This design was run with modified .lib files in place of the original ASAP7 PDK's. Gate delays, capacitances and power were changed (see the excerpt below), so these are not the results of the original ASAP7. The PDK's .lef, .gds and wire RC files are unchanged.

===== src/rtl/keypad_time_loader_if.sv =====
`default_nettype none
// ============================================================================
// Module      : keypad_time_loader_if
// Description : Keypad entry / load bundle between the keypad front end,
//               the time loader and the clock/alarm registers.
// Revision    : 1.0 - initial release
// ============================================================================
interface keypad_time_loader_if;
   logic [15:0] keypad_values;
   logic        shift_pulse;
   logic        set_time_btn;
   logic        set_alarm_btn;
   logic        clear_entry;
   logic [15:0] load_value;
   logic        load_time;
   logic        load_alarm;
   logic        entry_active;
   logic        entry_error;
   logic [2:0]  digit_count;

   // Driver side: keypad + buttons, observes the loader outputs
   modport master (
      output keypad_values, shift_pulse, set_time_btn, set_alarm_btn,
      input  clear_entry, load_value, load_time, load_alarm,
             entry_active, entry_error, digit_count
   );

   // Loader side
   modport slave (
      input  keypad_values, shift_pulse, set_time_btn, set_alarm_btn,
      output clear_entry, load_value, load_time, load_alarm,
             entry_active, entry_error, digit_count
   );
endinterface
`default_nettype wire


===== src/rtl/keypad_time_loader.sv =====
`default_nettype none
// ============================================================================
// Module      : keypad_time_loader
// Description : Sequences a "set time" / "set alarm" keypad entry, validates
//               the four BCD digits as 24-hour HH:MM and commits them with a
//               one-cycle load strobe.
// Revision    : 1.0 - initial release
// ============================================================================
module keypad_time_loader #(
   parameter int TIMEOUT_CYCLES  = 1000,
   parameter int ERR_HOLD_CYCLES = 8
) (
   input  wire                   clk,
   input  wire                   reset,
   keypad_time_loader_if.slave   bus
);

   localparam int c_TMO_W = $clog2(TIMEOUT_CYCLES + 1);
   localparam int c_ERR_W = $clog2(ERR_HOLD_CYCLES + 1);
   localparam logic [c_TMO_W-1:0] c_TMO_LAST   = c_TMO_W'(TIMEOUT_CYCLES);
   localparam logic [c_ERR_W-1:0] c_ERR_RELOAD = c_ERR_W'(ERR_HOLD_CYCLES - 1);

   typedef enum logic [2:0] {
      S_IDLE     = 3'd0,
      S_ENTRY    = 3'd1,
      S_VALIDATE = 3'd2,
      S_COMMIT   = 3'd3,
      S_ERROR    = 3'd4
   } state_t;

   state_t              r_state;
   logic [2:0]          r_sync_a;
   logic [2:0]          r_sync_b;
   logic [2:0]          r_prev;
   logic [c_TMO_W-1:0]  r_tmo;
   logic [c_ERR_W-1:0]  r_err_cnt;
   logic                r_target_alarm;
   logic                r_clear_entry;
   logic [15:0]         r_load_value;
   logic                r_load_time;
   logic                r_load_alarm;
   logic                r_entry_active;
   logic                r_entry_error;
   logic [2:0]          r_digit_count;

   logic [2:0]          w_edge;
   logic                w_shift_edge;
   logic                w_time_edge;
   logic                w_alarm_edge;
   logic [3:0]          w_h1, w_h0, w_m1, w_m0;
   logic                w_valid;

   // Bit order in the synchroniser vectors: {set_alarm, set_time, shift}
   assign w_edge       = r_sync_b & ~r_prev;
   assign w_shift_edge = w_edge[0];
   assign w_time_edge  = w_edge[1];
   assign w_alarm_edge = w_edge[2];

   // HH:MM check on the BCD buffer; hours tens <= 2 also covers the <= 9 rule
   assign w_h1    = bus.keypad_values[15:12];
   assign w_h0    = bus.keypad_values[11:8];
   assign w_m1    = bus.keypad_values[7:4];
   assign w_m0    = bus.keypad_values[3:0];
   assign w_valid = (w_h1 <= 4'd2) && (w_h0 <= 4'd9) && (w_m1 <= 4'd5) &&
                    (w_m0 <= 4'd9) && !((w_h1 == 4'd2) && (w_h0 > 4'd3));

   assign bus.clear_entry  = r_clear_entry;
   assign bus.load_value   = r_load_value;
   assign bus.load_time    = r_load_time;
   assign bus.load_alarm   = r_load_alarm;
   assign bus.entry_active = r_entry_active;
   assign bus.entry_error  = r_entry_error;
   assign bus.digit_count  = r_digit_count;

   // Two-flop synchronisers plus previous-value register for edge detection
   always_ff @(posedge clk) begin
      if (reset) begin
         r_sync_a <= 3'b000;
         r_sync_b <= 3'b000;
         r_prev   <= 3'b000;
      end else begin
         r_sync_a <= {bus.set_alarm_btn, bus.set_time_btn, bus.shift_pulse};
         r_sync_b <= r_sync_a;
         r_prev   <= r_sync_b;
      end
   end

   // Entry sequencer; all outputs are registered and set on the transition
   always_ff @(posedge clk) begin
      if (reset) begin
         r_state        <= S_IDLE;
         r_tmo          <= '0;
         r_err_cnt      <= '0;
         r_target_alarm <= 1'b0;
         r_clear_entry  <= 1'b0;
         r_load_value   <= 16'h0000;
         r_load_time    <= 1'b0;
         r_load_alarm   <= 1'b0;
         r_entry_active <= 1'b0;
         r_entry_error  <= 1'b0;
         r_digit_count  <= 3'd0;
      end else begin
         r_clear_entry <= 1'b0;
         r_load_time   <= 1'b0;
         r_load_alarm  <= 1'b0;
         case (r_state)
            S_IDLE: begin
               if (w_time_edge || w_alarm_edge) begin
                  r_target_alarm <= !w_time_edge;
                  r_clear_entry  <= 1'b1;
                  r_digit_count  <= 3'd0;
                  r_tmo          <= '0;
                  r_entry_active <= 1'b1;
                  r_state        <= S_ENTRY;
               end
            end
            S_ENTRY: begin
               if (w_time_edge || w_alarm_edge) begin
                  // A new button press restarts the entry and wins over a digit
                  r_target_alarm <= !w_time_edge;
                  r_clear_entry  <= 1'b1;
                  r_digit_count  <= 3'd0;
                  r_tmo          <= '0;
               end else if (w_shift_edge) begin
                  r_digit_count <= r_digit_count + 3'd1;
                  r_tmo         <= '0;
                  if (r_digit_count == 3'd3) begin
                     r_state <= S_VALIDATE;
                  end
               end else if (r_tmo == c_TMO_LAST) begin
                  // Abandoned entry: blank the buffer silently
                  r_clear_entry  <= 1'b1;
                  r_digit_count  <= 3'd0;
                  r_entry_active <= 1'b0;
                  r_state        <= S_IDLE;
               end else begin
                  r_tmo <= r_tmo + 1'b1;
               end
            end
            S_VALIDATE: begin
               r_clear_entry  <= 1'b1;
               r_digit_count  <= 3'd0;
               r_entry_active <= 1'b0;
               if (w_valid) begin
                  r_load_value <= bus.keypad_values;
                  r_load_time  <= !r_target_alarm;
                  r_load_alarm <= r_target_alarm;
                  r_state      <= S_COMMIT;
               end else begin
                  r_entry_error <= 1'b1;
                  r_err_cnt     <= c_ERR_RELOAD;
                  r_state       <= S_ERROR;
               end
            end
            S_COMMIT: begin
               r_state <= S_IDLE;
            end
            S_ERROR: begin
               // Button edges are deliberately ignored while the error is shown
               if (r_err_cnt == '0) begin
                  r_entry_error <= 1'b0;
                  r_state       <= S_IDLE;
               end else begin
                  r_err_cnt <= r_err_cnt - 1'b1;
               end
            end
            default: begin
               r_entry_active <= 1'b0;
               r_entry_error  <= 1'b0;
               r_digit_count  <= 3'd0;
               r_state        <= S_IDLE;
            end
         endcase
      end
   end

endmodule
`default_nettype wire

===== src/flat_wrapper.sv =====
// flat-port wrapper written by rule: the top's interface ports become plain ports
module keypad_time_loader_flat 
#(
   parameter int TIMEOUT_CYCLES  = 1000,
   parameter int ERR_HOLD_CYCLES = 8
)
  (clk, reset, bus_keypad_values, bus_shift_pulse, bus_set_time_btn, bus_set_alarm_btn, bus_clear_entry, bus_load_value, bus_load_time, bus_load_alarm, bus_entry_active, bus_entry_error, bus_digit_count);
  keypad_time_loader_if bus_i ();
  input  wire clk;
  input  wire reset;
  input wire logic [$bits(bus_i.keypad_values)-1:0] bus_keypad_values;
  input wire logic [$bits(bus_i.shift_pulse)-1:0] bus_shift_pulse;
  input wire logic [$bits(bus_i.set_time_btn)-1:0] bus_set_time_btn;
  input wire logic [$bits(bus_i.set_alarm_btn)-1:0] bus_set_alarm_btn;
  output wire logic [$bits(bus_i.clear_entry)-1:0] bus_clear_entry;
  output wire logic [$bits(bus_i.load_value)-1:0] bus_load_value;
  output wire logic [$bits(bus_i.load_time)-1:0] bus_load_time;
  output wire logic [$bits(bus_i.load_alarm)-1:0] bus_load_alarm;
  output wire logic [$bits(bus_i.entry_active)-1:0] bus_entry_active;
  output wire logic [$bits(bus_i.entry_error)-1:0] bus_entry_error;
  output wire logic [$bits(bus_i.digit_count)-1:0] bus_digit_count;
  assign bus_i.keypad_values = bus_keypad_values;
  assign bus_i.shift_pulse = bus_shift_pulse;
  assign bus_i.set_time_btn = bus_set_time_btn;
  assign bus_i.set_alarm_btn = bus_set_alarm_btn;
  assign bus_clear_entry = bus_i.clear_entry;
  assign bus_load_value = bus_i.load_value;
  assign bus_load_time = bus_i.load_time;
  assign bus_load_alarm = bus_i.load_alarm;
  assign bus_entry_active = bus_i.entry_active;
  assign bus_entry_error = bus_i.entry_error;
  assign bus_digit_count = bus_i.digit_count;
  keypad_time_loader #(.TIMEOUT_CYCLES(TIMEOUT_CYCLES), .ERR_HOLD_CYCLES(ERR_HOLD_CYCLES)) u_core (.clk(clk), .reset(reset), .bus(bus_i));
endmodule

===== config.mk =====
export PLATFORM = asap7
export DESIGN_NAME = keypad_time_loader_flat
export DESIGN_NICKNAME = d
export VERILOG_FILES = /design/src/rtl/keypad_time_loader_if.sv /design/src/rtl/keypad_time_loader.sv /design/src/flat_wrapper.sv
export SDC_FILE = /design/constraint.sdc
export NUM_CORES = 1
export LEC_CHECK = 0
export BC_NLDM_LIB_FILES = /design/modified/asap7sc7p5t_AO_RVT_FF_nldm_211120.lib /design/modified/asap7sc7p5t_INVBUF_RVT_FF_nldm_220122.lib /design/modified/asap7sc7p5t_OA_RVT_FF_nldm_211120.lib /design/modified/asap7sc7p5t_SIMPLE_RVT_FF_nldm_211120.lib /design/modified/asap7sc7p5t_SEQ_RVT_FF_nldm_220123.lib
export CORE_MARGIN = 2
export CORE_UTILIZATION = 45
export CORNER = BC
export DETAILED_ROUTE_END_ITERATION = 10
export DONT_BUFFER_PORTS = 1
export HOLD_SLACK_MARGIN = 8.0
export PLACE_DENSITY = 0.59
export REMOVE_ABC_BUFFERS = 1
export SETUP_SLACK_MARGIN = 40.0
export SLEW_MARGIN = 5
export SYNTH_ARGS = -nofsm -noshare
export SYNTH_HDL_FRONTEND = slang
export SYNTH_SLANG_ARGS = --single-unit

===== constraint.sdc =====
# times in ps, capacitances in fF
create_clock -name clk -period 715 [get_ports clk]
set_clock_uncertainty 10 [all_clocks]
set_input_delay 143 -clock clk [delete_from_list [all_inputs] [get_ports clk]]
set_output_delay 143 -clock clk [all_outputs]
set_load 2 [all_outputs]

===== asap7_excerpts/config.mk =====
# From asap7/config.mk (excerpt)
# The design's config.mk overrides what is set with ?=.
export DONT_USE_CELLS          = *x1p*_ASAP7* *xp*_ASAP7*
export DONT_USE_CELLS          += SDF* ICG*
export IO_PLACER_H             ?= M4
export IO_PLACER_V             ?= M5
export MIN_ROUTING_LAYER       ?= M2
export MIN_CLK_ROUTING_LAYER   ?= M4
export MAX_ROUTING_LAYER       ?= M7

===== asap7_excerpts/tech.lef =====
# From asap7/lef/asap7_tech_1x_201209.lef (excerpt)
LAYER M1
  TYPE ROUTING ;
  DIRECTION VERTICAL ;
  PITCH 0.036 ;
  WIDTH 0.018 ;
END M1
LAYER M2
  TYPE ROUTING ;
  DIRECTION HORIZONTAL ;
  WIDTH 0.018 ;
  PITCH 0.045 0.036 ;
END M2
LAYER M3
  TYPE ROUTING ;
  DIRECTION VERTICAL ;
  PITCH 0.036 ;
  WIDTH 0.018 ;
END M3
LAYER M4
  TYPE ROUTING ;
  DIRECTION HORIZONTAL ;
  PITCH 0.048 ;
  WIDTH 0.024 ;
END M4
LAYER M5
  TYPE ROUTING ;
  DIRECTION VERTICAL ;
  PITCH 0.048 ;
  WIDTH 0.024 ;
END M5
LAYER M6
  TYPE ROUTING ;
  DIRECTION HORIZONTAL ;
  PITCH 0.064 ;
  WIDTH 0.032 ;
END M6
LAYER M7
  TYPE ROUTING ;
  DIRECTION VERTICAL ;
  PITCH 0.064 ;
  WIDTH 0.032 ;
  TYPE ROUTING ;
  DIRECTION VERTICAL ;
END M7
# From asap7/lef/asap7sc7p5t_28_R_1x_220121a.lef (excerpt)
SITE asap7sc7p5t
  CLASS CORE ;
  SIZE 0.054 BY 0.270 ;
END asap7sc7p5t

===== asap7_excerpts/setRC.tcl =====
# From asap7/setRC.tcl (excerpt)
# Resistance in kohm and capacitance in fF, per um of wire. Final timing uses extracted values instead.
set_layer_rc -layer M2 -resistance 4.62311E-02 -capacitance 1.84542E-01
set_layer_rc -layer M3 -resistance 3.63251E-02 -capacitance 1.53955E-01
set_layer_rc -layer M4 -resistance 2.03083E-02 -capacitance 1.89434E-01
set_layer_rc -layer M5 -resistance 1.93005E-02 -capacitance 1.71593E-01
set_layer_rc -layer M6 -resistance 1.18619E-02 -capacitance 1.76146E-01
set_layer_rc -layer M7 -resistance 1.25311E-02 -capacitance 1.47030E-01
set_wire_rc -signal -resistance 3.23151E-02 -capacitance 1.73323E-01
set_wire_rc -clock -resistance 5.13971E-02 -capacitance 1.44549E-01

===== asap7_excerpts/modified/cells.lib =====
/* modified .lib (not the original values) */
/* Excerpt of the modified library that the flow read. It holds, for a selection of cell families,
   the type with the most total area after synthesis (run 1). It also covers part of the worst setup
   path after layout (run 1). Some of that path's arcs have their delay table, with only the index
   points near the path's slews and loads. The other tables are samples, cut to their first index
   points. Units and nominal conditions, the same in each file, are given once. Other cells,
   attributes and tables are omitted. */
/* /design/modified/asap7sc7p5t_AO_RVT_FF_nldm_211120.lib (modified) */
library (asap7sc7p5t_AO_RVT_FF_nldm_211120) {
  delay_model : table_lookup;
  capacitive_load_unit (1,ff);
  leakage_power_unit : "1pW";
  time_unit : "1ps";
  voltage_unit : "1V";
  input_threshold_pct_fall : 50;
  input_threshold_pct_rise : 50;
  nom_voltage : 0.77;
  output_threshold_pct_fall : 50;
  output_threshold_pct_rise : 50;
  slew_lower_threshold_pct_fall : 10;
  slew_lower_threshold_pct_rise : 10;
  slew_upper_threshold_pct_fall : 90;
  slew_upper_threshold_pct_rise : 90;
  lu_table_template (delay_template_7x7_x1) {
    variable_1 : input_net_transition;
    variable_2 : total_output_net_capacitance;
  }
  cell (AO21x1_ASAP7_75t_R) {
    area : 0.08748;
    leakage_power () {
      value : 95.9577;
    }
    pin (Y) {
      direction : output;
      function : "(A1 * A2) + (B)";
      max_capacitance : 46.08;
      timing () {
        related_pin : "A1";
        timing_sense : positive_unate;
        timing_type : combinational;
        cell_rise (delay_template_7x7_x1) {
          index_1 ("5, 10");
          index_2 ("0.72, 1.44, 2.88");
          values ( \
            "18.2121, 21.5719, 27.5897", \
            "19.5089, 22.8741, 28.884" \
          );
        }
      }
    }
    pin (A1) {
      direction : input;
      capacitance : 0.700609;
    }
    pin (A2) {
      direction : input;
      capacitance : 0.716615;
    }
    pin (B) {
      direction : input;
      capacitance : 0.716943;
    }
  }
}
/* /design/modified/asap7sc7p5t_INVBUF_RVT_FF_nldm_220122.lib (modified) */
library (asap7sc7p5t_INVBUF_RVT_FF_nldm_211120) {
  lu_table_template (delay_template_7x7_x1) {
    variable_1 : input_net_transition;
    variable_2 : total_output_net_capacitance;
  }
  power_lut_template (power_template_7x7_x1) {
    variable_1 : input_transition_time;
    variable_2 : total_output_net_capacitance;
  }
  cell (BUFx2_ASAP7_75t_R) {
    area : 0.0729;
    leakage_power () {
      value : 111.333;
    }
    pin (Y) {
      direction : output;
      function : "A";
      max_capacitance : 92.16;
      timing () {
        related_pin : "A";
        timing_sense : positive_unate;
        timing_type : combinational;
        cell_rise (delay_template_7x7_x1) {
          index_1 ("5, 10, 20");
          index_2 ("1.44, 2.88, 5.76");
          values ( \
            "19.7628, 23.3245, 29.6402", \
            "22.1375, 25.6901, 32.0097", \
            "26.3459, 29.8763, 36.1798" \
          );
        }
      }
    }
    pin (A) {
      direction : input;
      capacitance : 0.513567;
    }
  }
  cell (INVx1_ASAP7_75t_R) {
    area : 0.04374;
    leakage_power () {
      value : 31.6377;
    }
    pin (Y) {
      direction : output;
      function : "!A";
      max_capacitance : 46.08;
      timing () {
        related_pin : "A";
        timing_sense : negative_unate;
        timing_type : combinational;
        cell_fall (delay_template_7x7_x1) {
          index_1 ("40, 80, 160, 320");
          index_2 ("1.44, 2.88, 5.76, 11.52");
          values ( \
            "16.5312, 23.7418, 34.6074, 51.9518", \
            "20.9867, 30.5067, 45.2462, 67.3544", \
            "26.1682, 38.9419, 58.2215, 88.1868", \
            "31.4385, 48.5766, 74.9087, 115.002" \
          );
        }
      }
      internal_power () {
        related_pin : "A";
        rise_power (power_template_7x7_x1) {
          index_1 ("5, 10, 20");
          index_2 ("0.72, 1.44");
          values ( \
            "0.148308, 0.152744", \
            "0.142795, 0.145465", \
            "0.144721, 0.145764" \
          );
        }
      }
    }
    pin (A) {
      direction : input;
      capacitance : 0.622182;
    }
  }
}
/* /design/modified/asap7sc7p5t_OA_RVT_FF_nldm_211120.lib (modified) */
library (asap7sc7p5t_OA_RVT_FF_nldm_211120) {
  lu_table_template (delay_template_7x7_x1) {
    variable_1 : input_net_transition;
    variable_2 : total_output_net_capacitance;
  }
  power_lut_template (power_template_7x7_x1) {
    variable_1 : input_transition_time;
    variable_2 : total_output_net_capacitance;
  }
  cell (OA211x2_ASAP7_75t_R) {
    area : 0.11664;
    leakage_power () {
      value : 93.3895;
    }
    pin (Y) {
      direction : output;
      function : "(A1 * B * C) + (A2 * B * C)";
      max_capacitance : 92.16;
      internal_power () {
        related_pin : "C";
        when : "(!A1 * A2 * B)";
        rise_power (power_template_7x7_x1) {
          index_1 ("5, 10, 20");
          index_2 ("1.44, 2.88");
          values ( \
            "0.145123, 0.148916", \
            "0.143777, 0.147442", \
            "0.142106, 0.145203" \
          );
        }
      }
    }
    pin (A1) {
      direction : input;
      capacitance : 0.427521;
    }
    pin (A2) {
      direction : input;
      capacitance : 0.450631;
    }
    pin (B) {
      direction : input;
      capacitance : 0.345243;
    }
    pin (C) {
      direction : input;
      capacitance : 0.353336;
    }
  }
  cell (OA21x2_ASAP7_75t_R) {
    area : 0.10206;
    pin (Y) {
      direction : output;
      function : "(A1 * B) + (A2 * B)";
      max_capacitance : 92.16;
      timing () {
        related_pin : "A2";
        timing_sense : positive_unate;
        timing_type : combinational;
        cell_fall (delay_template_7x7_x1) {
          index_1 ("5, 10, 20");
          index_2 ("1.44, 2.88");
          values ( \
            "19.5933, 22.4759", \
            "21.214, 24.0374", \
            "24.6938, 27.531" \
          );
        }
      }
    }
    pin (A1) {
      direction : input;
      capacitance : 0.488502;
    }
    pin (A2) {
      direction : input;
      capacitance : 0.512307;
    }
    pin (B) {
      direction : input;
      capacitance : 0.502694;
    }
  }
}
/* /design/modified/asap7sc7p5t_SIMPLE_RVT_FF_nldm_211120.lib (modified) */
library (asap7sc7p5t_SIMPLE_RVT_FF_nldm_250407) {
  lu_table_template (delay_template_7x7) {
    variable_1 : input_net_transition;
    variable_2 : total_output_net_capacitance;
  }
  cell (AND3x1_ASAP7_75t_R) {
    area : 0.08748;
    cell_leakage_power : 40.6238;
    leakage_power () {
      value : 40.6238;
    }
    pin (Y) {
      direction : output;
      function : "(A * B * C)";
      max_capacitance : 46.08;
      timing () {
        related_pin : "B";
        timing_sense : positive_unate;
        timing_type : combinational;
        cell_fall (delay_template_7x7) {
          index_1 ("80, 160, 320");
          index_2 ("0.72, 1.44, 2.88");
          values ( \
            "39.5015, 43.1313, 49.3012", \
            "50.6385, 54.6985, 61.2316", \
            "65.7577, 70.4536, 77.6988" \
          );
        }
      }
    }
    pin (A) {
      direction : input;
      capacitance : 0.529191;
    }
    pin (B) {
      direction : input;
      capacitance : 0.496082;
    }
    pin (C) {
      direction : input;
      capacitance : 0.522788;
    }
  }
  cell (NAND2x1_ASAP7_75t_R) {
    area : 0.08748;
    cell_leakage_power : 78.8646;
    leakage_power () {
      value : 78.8646;
    }
    pin (Y) {
      direction : output;
      function : "(!A) + (!B)";
      max_capacitance : 46.08;
      timing () {
        related_pin : "A";
        timing_sense : negative_unate;
        timing_type : combinational;
        cell_rise (delay_template_7x7) {
          index_1 ("5, 10");
          index_2 ("0.72, 1.44");
          values ( \
            "12.7181, 16.0018", \
            "15.4061, 18.7094" \
          );
        }
      }
    }
    pin (A) {
      direction : input;
      capacitance : 1.07898;
    }
    pin (B) {
      direction : input;
      capacitance : 1.08055;
    }
  }
  cell (NOR2x1_ASAP7_75t_R) {
    area : 0.08748;
    cell_leakage_power : 30.7348;
    leakage_power () {
      value : 30.7348;
    }
    pin (Y) {
      direction : output;
      function : "(!A * !B)";
      max_capacitance : 46.08;
      timing () {
        related_pin : "B";
        timing_sense : negative_unate;
        timing_type : combinational;
        cell_rise (delay_template_7x7) {
          index_1 ("5, 10");
          index_2 ("0.72, 1.44, 2.88");
          values ( \
            "9.67632, 12.8553, 18.9866", \
            "11.9082, 15.2768, 21.458" \
          );
        }
      }
    }
    pin (A) {
      direction : input;
      capacitance : 0.882446;
    }
    pin (B) {
      direction : input;
      capacitance : 0.894394;
    }
  }
  cell (OR3x1_ASAP7_75t_R) {
    area : 0.08748;
    cell_leakage_power : 76.447;
    leakage_power () {
      value : 76.447;
    }
    pin (Y) {
      direction : output;
      function : "(A) + (B) + (C)";
      max_capacitance : 46.08;
      timing () {
        related_pin : "B";
        timing_sense : positive_unate;
        timing_type : combinational;
        cell_fall (delay_template_7x7) {
          index_1 ("40, 80, 160");
          index_2 ("1.44, 2.88");
          values ( \
            "37.2155, 42.9378", \
            "44.4808, 50.325", \
            "56.3148, 62.3901" \
          );
        }
      }
    }
    pin (A) {
      direction : input;
      capacitance : 0.679843;
    }
    pin (B) {
      direction : input;
      capacitance : 0.637714;
    }
    pin (C) {
      direction : input;
      capacitance : 0.672119;
    }
  }
  cell (XNOR2x1_ASAP7_75t_R) {
    area : 0.17496;
    cell_leakage_power : 179.909;
    leakage_power () {
      value : 179.909;
    }
    pin (Y) {
      direction : output;
      function : "(A * B) + (!A * !B)";
      max_capacitance : 46.08;
      timing () {
        related_pin : "A";
        timing_sense : non_unate;
        timing_type : combinational;
        cell_rise (delay_template_7x7) {
          index_1 ("5, 10");
          index_2 ("0.72, 1.44");
          values ( \
            "11.4166, 14.4672", \
            "13.8316, 16.8247" \
          );
        }
      }
    }
    pin (A) {
      direction : input;
      capacitance : 1.32816;
    }
    pin (B) {
      direction : input;
      capacitance : 1.3424;
    }
  }
}
/* /design/modified/asap7sc7p5t_SEQ_RVT_FF_nldm_220123.lib (modified) */
library (asap7sc7p5t_SEQ_RVT_FF_nldm_220123) {
  lu_table_template (delay_template_7x7) {
    variable_1 : input_net_transition;
    variable_2 : total_output_net_capacitance;
  }
  power_lut_template (passive_power_template_7x1) {
    variable_1 : input_transition_time;
  }
  cell (DFFHQNx1_ASAP7_75t_R) {
    area : 0.2916;
    leakage_power () {
      value : 176.317;
    }
    pin (QN) {
      direction : output;
      function : "IQN";
      max_capacitance : 46.08;
      timing () {
        related_pin : "CLK";
        timing_sense : non_unate;
        timing_type : rising_edge;
        cell_rise (delay_template_7x7) {
          index_1 ("40, 80");
          index_2 ("5.76, 11.52");
          values ( \
            "75.5621, 95.8272", \
            "81.6914, 101.944" \
          );
        }
      }
    }
    pin (CLK) {
      direction : input;
      capacitance : 0.459369;
      internal_power () {
        when : "(!D * !QN)";
        fall_power (passive_power_template_7x1) {
          index_1 ("5, 10, 20");
          values ( \
            "0.598549, 0.593718, 0.589418" \
          );
        }
      }
    }
    pin (D) {
      direction : input;
      capacitance : 0.546788;
    }
    ff (IQN,IQNN) {
      clocked_on : "CLK";
      next_state : "!D";
    }
  }
}

(results with the modified .lib)
* The excerpt's cells in the synthesized netlist (run 1)
Cells by type:
- DFFHQNx1 | number 51, area 14.872 sq um
- OA211x2 | number 21, area 2.449 sq um
- INVx1 | number 45, area 1.968 sq um
- NAND2x1 | number 20, area 1.750 sq um
- NOR2x1 | number 14, area 1.225 sq um
- BUFx2 | number 16, area 1.166 sq um
- AND3x1 | number 13, area 1.137 sq um
- OR3x1 | number 11, area 0.962 sq um
- OA21x2 | number 9, area 0.919 sq um
- AO21x1 | number 8, area 0.700 sq um
- XNOR2x1 | number 1, area 0.175 sq um
- other types (23) | number 74, area 8.354 sq um
- all cells | number 283, area 35.677 sq um

* Cell delays on the worst setup path of the routed design (run 1)
With extracted wires. A load is pins plus wire; the timer also models wire resistance, so a delay can differ from the table's value at that load.
Launch: path kind register to register, clock arrival at the launching flip-flop 64.6 ps
Arc by arc:
- DFFHQNx1 | pins CLK -> QN, edge in and out rise -> rise, input wire delay 0.0 ps, input slew 50.4 ps, fanout 11, output load 9.13 fF, arc delay 88.4 ps
- INVx1 | pins A -> Y, edge in and out rise -> fall, input wire delay 1.0 ps, input slew 80.6 ps, fanout 6, output load 3.83 fF, arc delay 35.2 ps
- OR3x1 | pins B -> Y, edge in and out fall -> fall, input wire delay 0.2 ps, input slew 47.7 ps, fanout 2, output load 2.23 fF, arc delay 41.6 ps
- OR3x1 | pins A -> Y, edge in and out fall -> fall, input wire delay 0.3 ps, input slew 22.4 ps, fanout 29, output load 24.41 fF, arc delay 103.2 ps
- AND3x1 | pins B -> Y, edge in and out fall -> fall, input wire delay 1.7 ps, input slew 170.3 ps, fanout 1, output load 0.65 fF, arc delay 51.2 ps
- OA21x2 | pins A2 -> Y, edge in and out fall -> fall, input wire delay 0.1 ps, input slew 15.3 ps, fanout 1, output load 1.05 fF, arc delay 22.3 ps
- NOR2x1 | pins B -> Y, edge in and out fall -> rise, input wire delay 0.1 ps, input slew 8.4 ps, fanout 1, output load 0.62 fF, arc delay 10.7 ps
End of the path: arrival 420.6 ps, required time 757.6 ps, path slack 337.0 ps

(results with the modified .lib)
==> flow_summary.ini, run 1 <==
[drt]
dr.pass1.iters = 4
post_drt_wl_per_cell_microns = 1.88
drc_errors = 0
vias = 2213
wl_m4_microns = 59
vias_per_cell = 6.77
wl_m3_microns = 263
wirelength_microns = 614
ant_nets = 0
wl_m2_microns = 249
drt_iter0_drc = 60

[die]
fp.dieW_microns = 12.9
die_area_sq_um = 167
fp.dieH_microns = 12.9
ios = 45
initial_core_util_pct = 46.9
core-area_sq_um = 76.0
num_rows = 32

[cts]
clk_latency_ps = 66
numCtsBuffers = 5
clk_pin_slew_ps = 50
hold_buffers = 0
cts.sink_count = 51
htreeDepth = 2
cts_tree = built
clockBufferDepth = 2
postCtsSetupRepairBufs = 0
cts-root-buf = BUFx2
cts-resized-gates = 0

[layout]
instances_no_fill = 327
fin_util_pct = 47.1
drive_gt1_share_pct = 26.2
nFillCells = 391
synthToLayoutAreaGrowth_pct = 0.328
multi_input_area_sq_um = 16.5
layout_commonest_cell = DFFHQNx1
seq_area_sq_um = 14.9
diodes = 0
final_cell_mix = DFFHQNx1 (51), INVx1 (45), OA211x2 (21), NAND2x1 (20), NOR2x1 (14)
design_area_sq_um = 35.8
finalNetCount = 283

[synth]
syn_avg_cell_area_sq_um = 0.126
netlist.area_leader.share_pct = 41.7
synth_area_leader_cell = DFFHQNx1
yosys-top-cells-area = DFFHQNx1 (42%), OA211x2 (6.9%), INVx1 (5.5%)
synth_warnings = 1
ys_seq_area_share_pct = 41.7
synth_area_sq_um = 35.7
synth-seq-cells = 51
synth_cell_type_count = 34
synthCells = 283

[global_routing]
grtUsagem3_pct = 8.08
m2_usage_pct = 9.74
grt_pass1_vias = 2016
grtUsagem4_pct = 2.01
grt_pass1_wl_microns = 963
grt_max_degree = 30
grt_overflow = 0
grt.busiest_layer = M2
track_usage_pct = 4.43

[placement]
place_congestion = 0.551
dp_hpwl_microns = 461
place_area_sq_um = 35.2
io_buffer_count = 0
pre_cts_slack_ps = 282
dp.cells = 319

[job]
maxCapViolCount = 0

[sta]
whs_ps = 36.7
slew_viol_final = 0
finalWorstSetupSlack_ps = 337
setup_violations = 0
rsz0062_at_grt = no
finalSetupTns_ps = 0
slew_headroom_pct = 37.5
max_clock_freq_mhz = 2650
hold_viol_final = 0
final.period_utilization_pct = 52.9
min_period_ps = 378
worst_slew_pin_slew_ps = 200

[worst_setup_path]
worst-path-max-fanout = 29
start_kind = flop
path_class = reg -> reg
critical_path_required_ps = 758
cp_common_cell = OR3x1
max_stage_delay_ps = 103
cp_data_arrival_time_ps = 421
end_kind = flop
worst_path_max_delay_cell = OR3x1
path_cells = INVx1 -> OR3x1 -> OR3x1 -> AND3x1 -> OA21x2 -> NOR2x1

[power]
power.density_nw_per_um2 = 4760
p_leak_nw = 21.5
fin_total_pwr_uw = 170
irDropWorstVdd_mv = 0.942

[outcome]
outcome = finished clean

[min_path]
hp-class = reg -> reg
==> worst paths after layout <==
kind	from	endpoint	slack [ps]	cells after the start
min reg2reg	u_core.r_sync_a[0]	u_core.r_sync_b[0]	37	1
min	u_core.r_sync_a[0]	u_core.r_sync_b[0]	37	1
max reg2reg	u_core.r_state[0]	u_core.bus.entry_error	337	6
max	u_core.r_state[0]	u_core.bus.entry_error	337	6
==> worst max-delay path: cells and delay by family, from the launching register on <==
kind            cells  cell delay (ps)
flops               1               88
simple gates        4              207
buf+inv             1               35
compound gates      1               22
==> cell families after synthesis <==
group	share of synthesized area, %
flip-flops	41.7
XOR/XNOR	1.43
buffers and inverters	12.1
AND/OR/NAND/NOR	24.8
AO/OA/AOI/OAI	20.1
==> state kept, by name (all words and copies together) (netlist names) <==
| name | flops |
|---|---|
| u_core.r_err_cnt | 4 |
| u_core.bus.digit_count | 3 |
| u_core.r_sync_b | 3 |
| u_core.bus.entry_error | 1 |
| u_core.bus.load_time | 1 |
| u_core.r_prev | 3 |
| u_core.r_target_alarm | 1 |
| u_core.r_sync_a | 3 |
| u_core.bus.clear_entry | 1 |
| u_core.r_tmo | 10 |
| u_core.r_state | 3 |
| u_core.bus.load_alarm | 1 |
| u_core.bus.entry_active | 1 |
| u_core.bus.load_value | 16 |
==> cells in the mapped netlist <==
| master | instances |
|---|---|
| AO21x2 | 1 |
| XOR2x1 | 1 |
| AND2x2 | 8 |
| AOI21x1 | 2 |
| BUFx2 | 16 |
| DFFHQNx1 | 51 |
| NAND2x1 | 20 |
| OA22x2 | 3 |
| AO22x1 | 1 |
| AO221x1 | 2 |
| OR2x2 | 10 |
| XNOR2x2 | 1 |
| AOI22x1 | 1 |
| AND2x4 | 2 |
| AOI211x1 | 3 |
| AO21x1 | 8 |
| AND4x2 | 1 |
| OR3x1 | 11 |
| AO33x2 | 2 |
| NOR3x1 | 1 |
| INVx1 | 45 |
| OA211x2 | 21 |
| NOR2x1 | 14 |
| OA21x2 | 9 |
| AND3x2 | 2 |
| OAI21x1 | 8 |
| NOR2x2 | 1 |
| OR4x1 | 5 |
| BUFx3 | 10 |
| XNOR2x1 | 1 |
| OR5x1 | 3 |
| AND3x1 | 13 |
| AND4x1 | 4 |
| BUFx6f | 2 |
==> per-layer routing <==
layer | vias to the layer above | share of wire, %
M4 | 36 | 9.6
M6 | 0 | 0
M3 | 123 | 43
M2 | 1169 | 41
M7 | - | 0
M5 | 0 | 6.7
M1 | 885 | -
==> power by group <==
group          internal [mW]  total (mW)  switching, mW
combinational         0.0142      0.0309         0.0167
sequential            0.0924      0.0980        0.00563
clock                0.00868      0.0414         0.0327
total                  0.115       0.170         0.0550
==> cell type report <==
cell class                      instances  share of cell area, %
Tap cell                               64                   5.21
Multi-Input combinational cell        159                   46.1
Sequential cell                        51                   41.5
Clock buffer                            5                   1.02
Inverter                               45                   5.50
Clock inverter                          3                  0.611
Note: power is estimated with default switching activity, not from simulation.
==> inputs of run 2 (changes only) <==
==> constraint.sdc (replaced) <==
# times in ps, capacitances in fF
create_clock -name clk -period 370 [get_ports clk]
set_clock_uncertainty 10 [all_clocks]
set_input_delay 74 -clock clk [delete_from_list [all_inputs] [get_ports clk]]
set_output_delay 74 -clock clk [all_outputs]
set_load 2 [all_outputs]
(results with the modified .lib)
==> run 2 against run 1 <==
Net effect: sequential share of layout area fell by 1.4 points; core utilization rose by 1.7 points; highest routed layer unchanged; global-route usage rose by 0.28 points; routed wire length rose by 2.8%; critical path depth did not move; die area did not move; clock-buffer cell count did not move; sequential cell count did not move; cell area rose by 3.7%; via count rose by 1.9%.
==> flow_summary.ini, run 2 (same netlist as run 1, synthesis figures left out) <==
[worst_setup_path]
path_class = reg -> reg
end_kind = flop
critical_path_required_ps = 412
cp_data_arrival_time_ps = 358
worst-path-max-fanout = 10
start_kind = flop

[global_routing]
track_usage_pct = 4.71
grt_pass1_vias = 2117
grt_pass1_wl_microns = 1020
grt_overflow = 0
grt_max_degree = 30

[cts]
clk_latency_ps = 65
cts-root-buf = BUFx2
clockBufferDepth = 2
clk_pin_slew_ps = 47
cts.sink_count = 51
numCtsBuffers = 5
cts_tree = built
htreeDepth = 2

[die]
num_rows = 32
fp.dieH_microns = 12.9
ios = 45
initial_core_util_pct = 46.9
die_area_sq_um = 167
core-area_sq_um = 76.0
fp.dieW_microns = 12.9

[outcome]
outcome = finished clean

[drt]
dr.pass1.iters = 4
post_drt_wl_per_cell_microns = 1.83
wirelength_microns = 631
drt_iter0_drc = 63
vias = 2254
ant_nets = 0
vias_per_cell = 6.55
drc_errors = 0

[layout]
final_cell_mix = DFFHQNx1 (50), INVx1 (45), OA211x2 (21), NAND2x1 (20), BUFx2 (19)
largest_reg_flops = 16
nFillCells = 402
synthToLayoutAreaGrowth_pct = 4.01
finalNetCount = 300
layout_commonest_cell = DFFHQNx1
drive_gt1_share_pct = 31.1
diodes = 0

[sta]
slew_headroom_pct = 55.2
max_clock_freq_mhz = 3160
hold_viol_final = 0
finalSetupTns_ps = 0
worst_slew_pin_slew_ps = 143
rsz0062_at_grt = no
slew_viol_final = 0
min_period_ps = 316
final.period_utilization_pct = 85.4
setup_violations = 0

[power]
irDropWorstVdd_mv = 1.98
power.density_nw_per_um2 = 8860
fin_total_pwr_uw = 329
p_leak_nw = 23.1

[placement]
io_buffer_count = 0
dp_hpwl_microns = 475
place_congestion = 0.557

[job]
maxCapViolCount = 0

[min_path]
hp-class = in -> reg
## run 2: area by class of cell
class                   count  area, sq um  area share [%]
repair buffers             17         1.34            3.61
well taps                  64         1.87            5.03
inverters                  45         1.97            5.30
flip-flops and latches     51         14.9            40.1
clock buffers               5        0.365           0.982
multi-input cells         159         16.5            44.5
clock inverters             3        0.175           0.472
## run 2: path summary, 6_finish.rpt
kind,to,from,cells after the start,slack [ps]
max,u_core.r_tmo[0],u_core.r_state[1],6,54
min,u_core.r_tmo[8],reset,2,15
max reg2reg,u_core.r_tmo[0],u_core.r_state[1],6,54
min reg2reg,u_core.r_sync_b[0],u_core.r_sync_a[0],1,39
## run 2: critical path: stages, from the launching register on
cell and delay, ps:
DFFHQNx1 73, AND2x4 44, AND4x2 56, AO21x2 36
OR2x2 28, XNOR2x1 24, AND2x2 32
## run 2: stage by stage
stage	utilization, %	setup slack (ps)	area [sq um]	cells	hold WS (ps)
CTS	48.7	47.5	37.0	343	14.3
global placement	46.6	46.2	35.4	321	34.4
finish	48.8	54.0	37.1	344	15.5
floorplan	-	24.1	33.3	255	34.0
detailed placement	46.6	44.9	35.4	321	34.8
global route	48.8	48.2	37.1	344	11.4
## run 2: metal layers
layer  track usage (%)  wire [microns]
M3                8.32             267
M4                1.94              55
M6                   0               0
M7                   0               0
M2                10.7             263
M5                2.21              44
## run 2: what timing repair did
item                                    in CTS  in global routing
gates resized for setup                      1                  0
hold buffers                                14                  0
endpoints found under the setup margin       1                  1
setup buffers                                0                  1
endpoints found under the hold margin       28                  0
## run 2: report_power, final
group	switching [mW]	internal, mW
clock network	0.0602	0.0149
registers	0.00638	0.178
logic	0.0392	0.0300
total	0.106	0.223
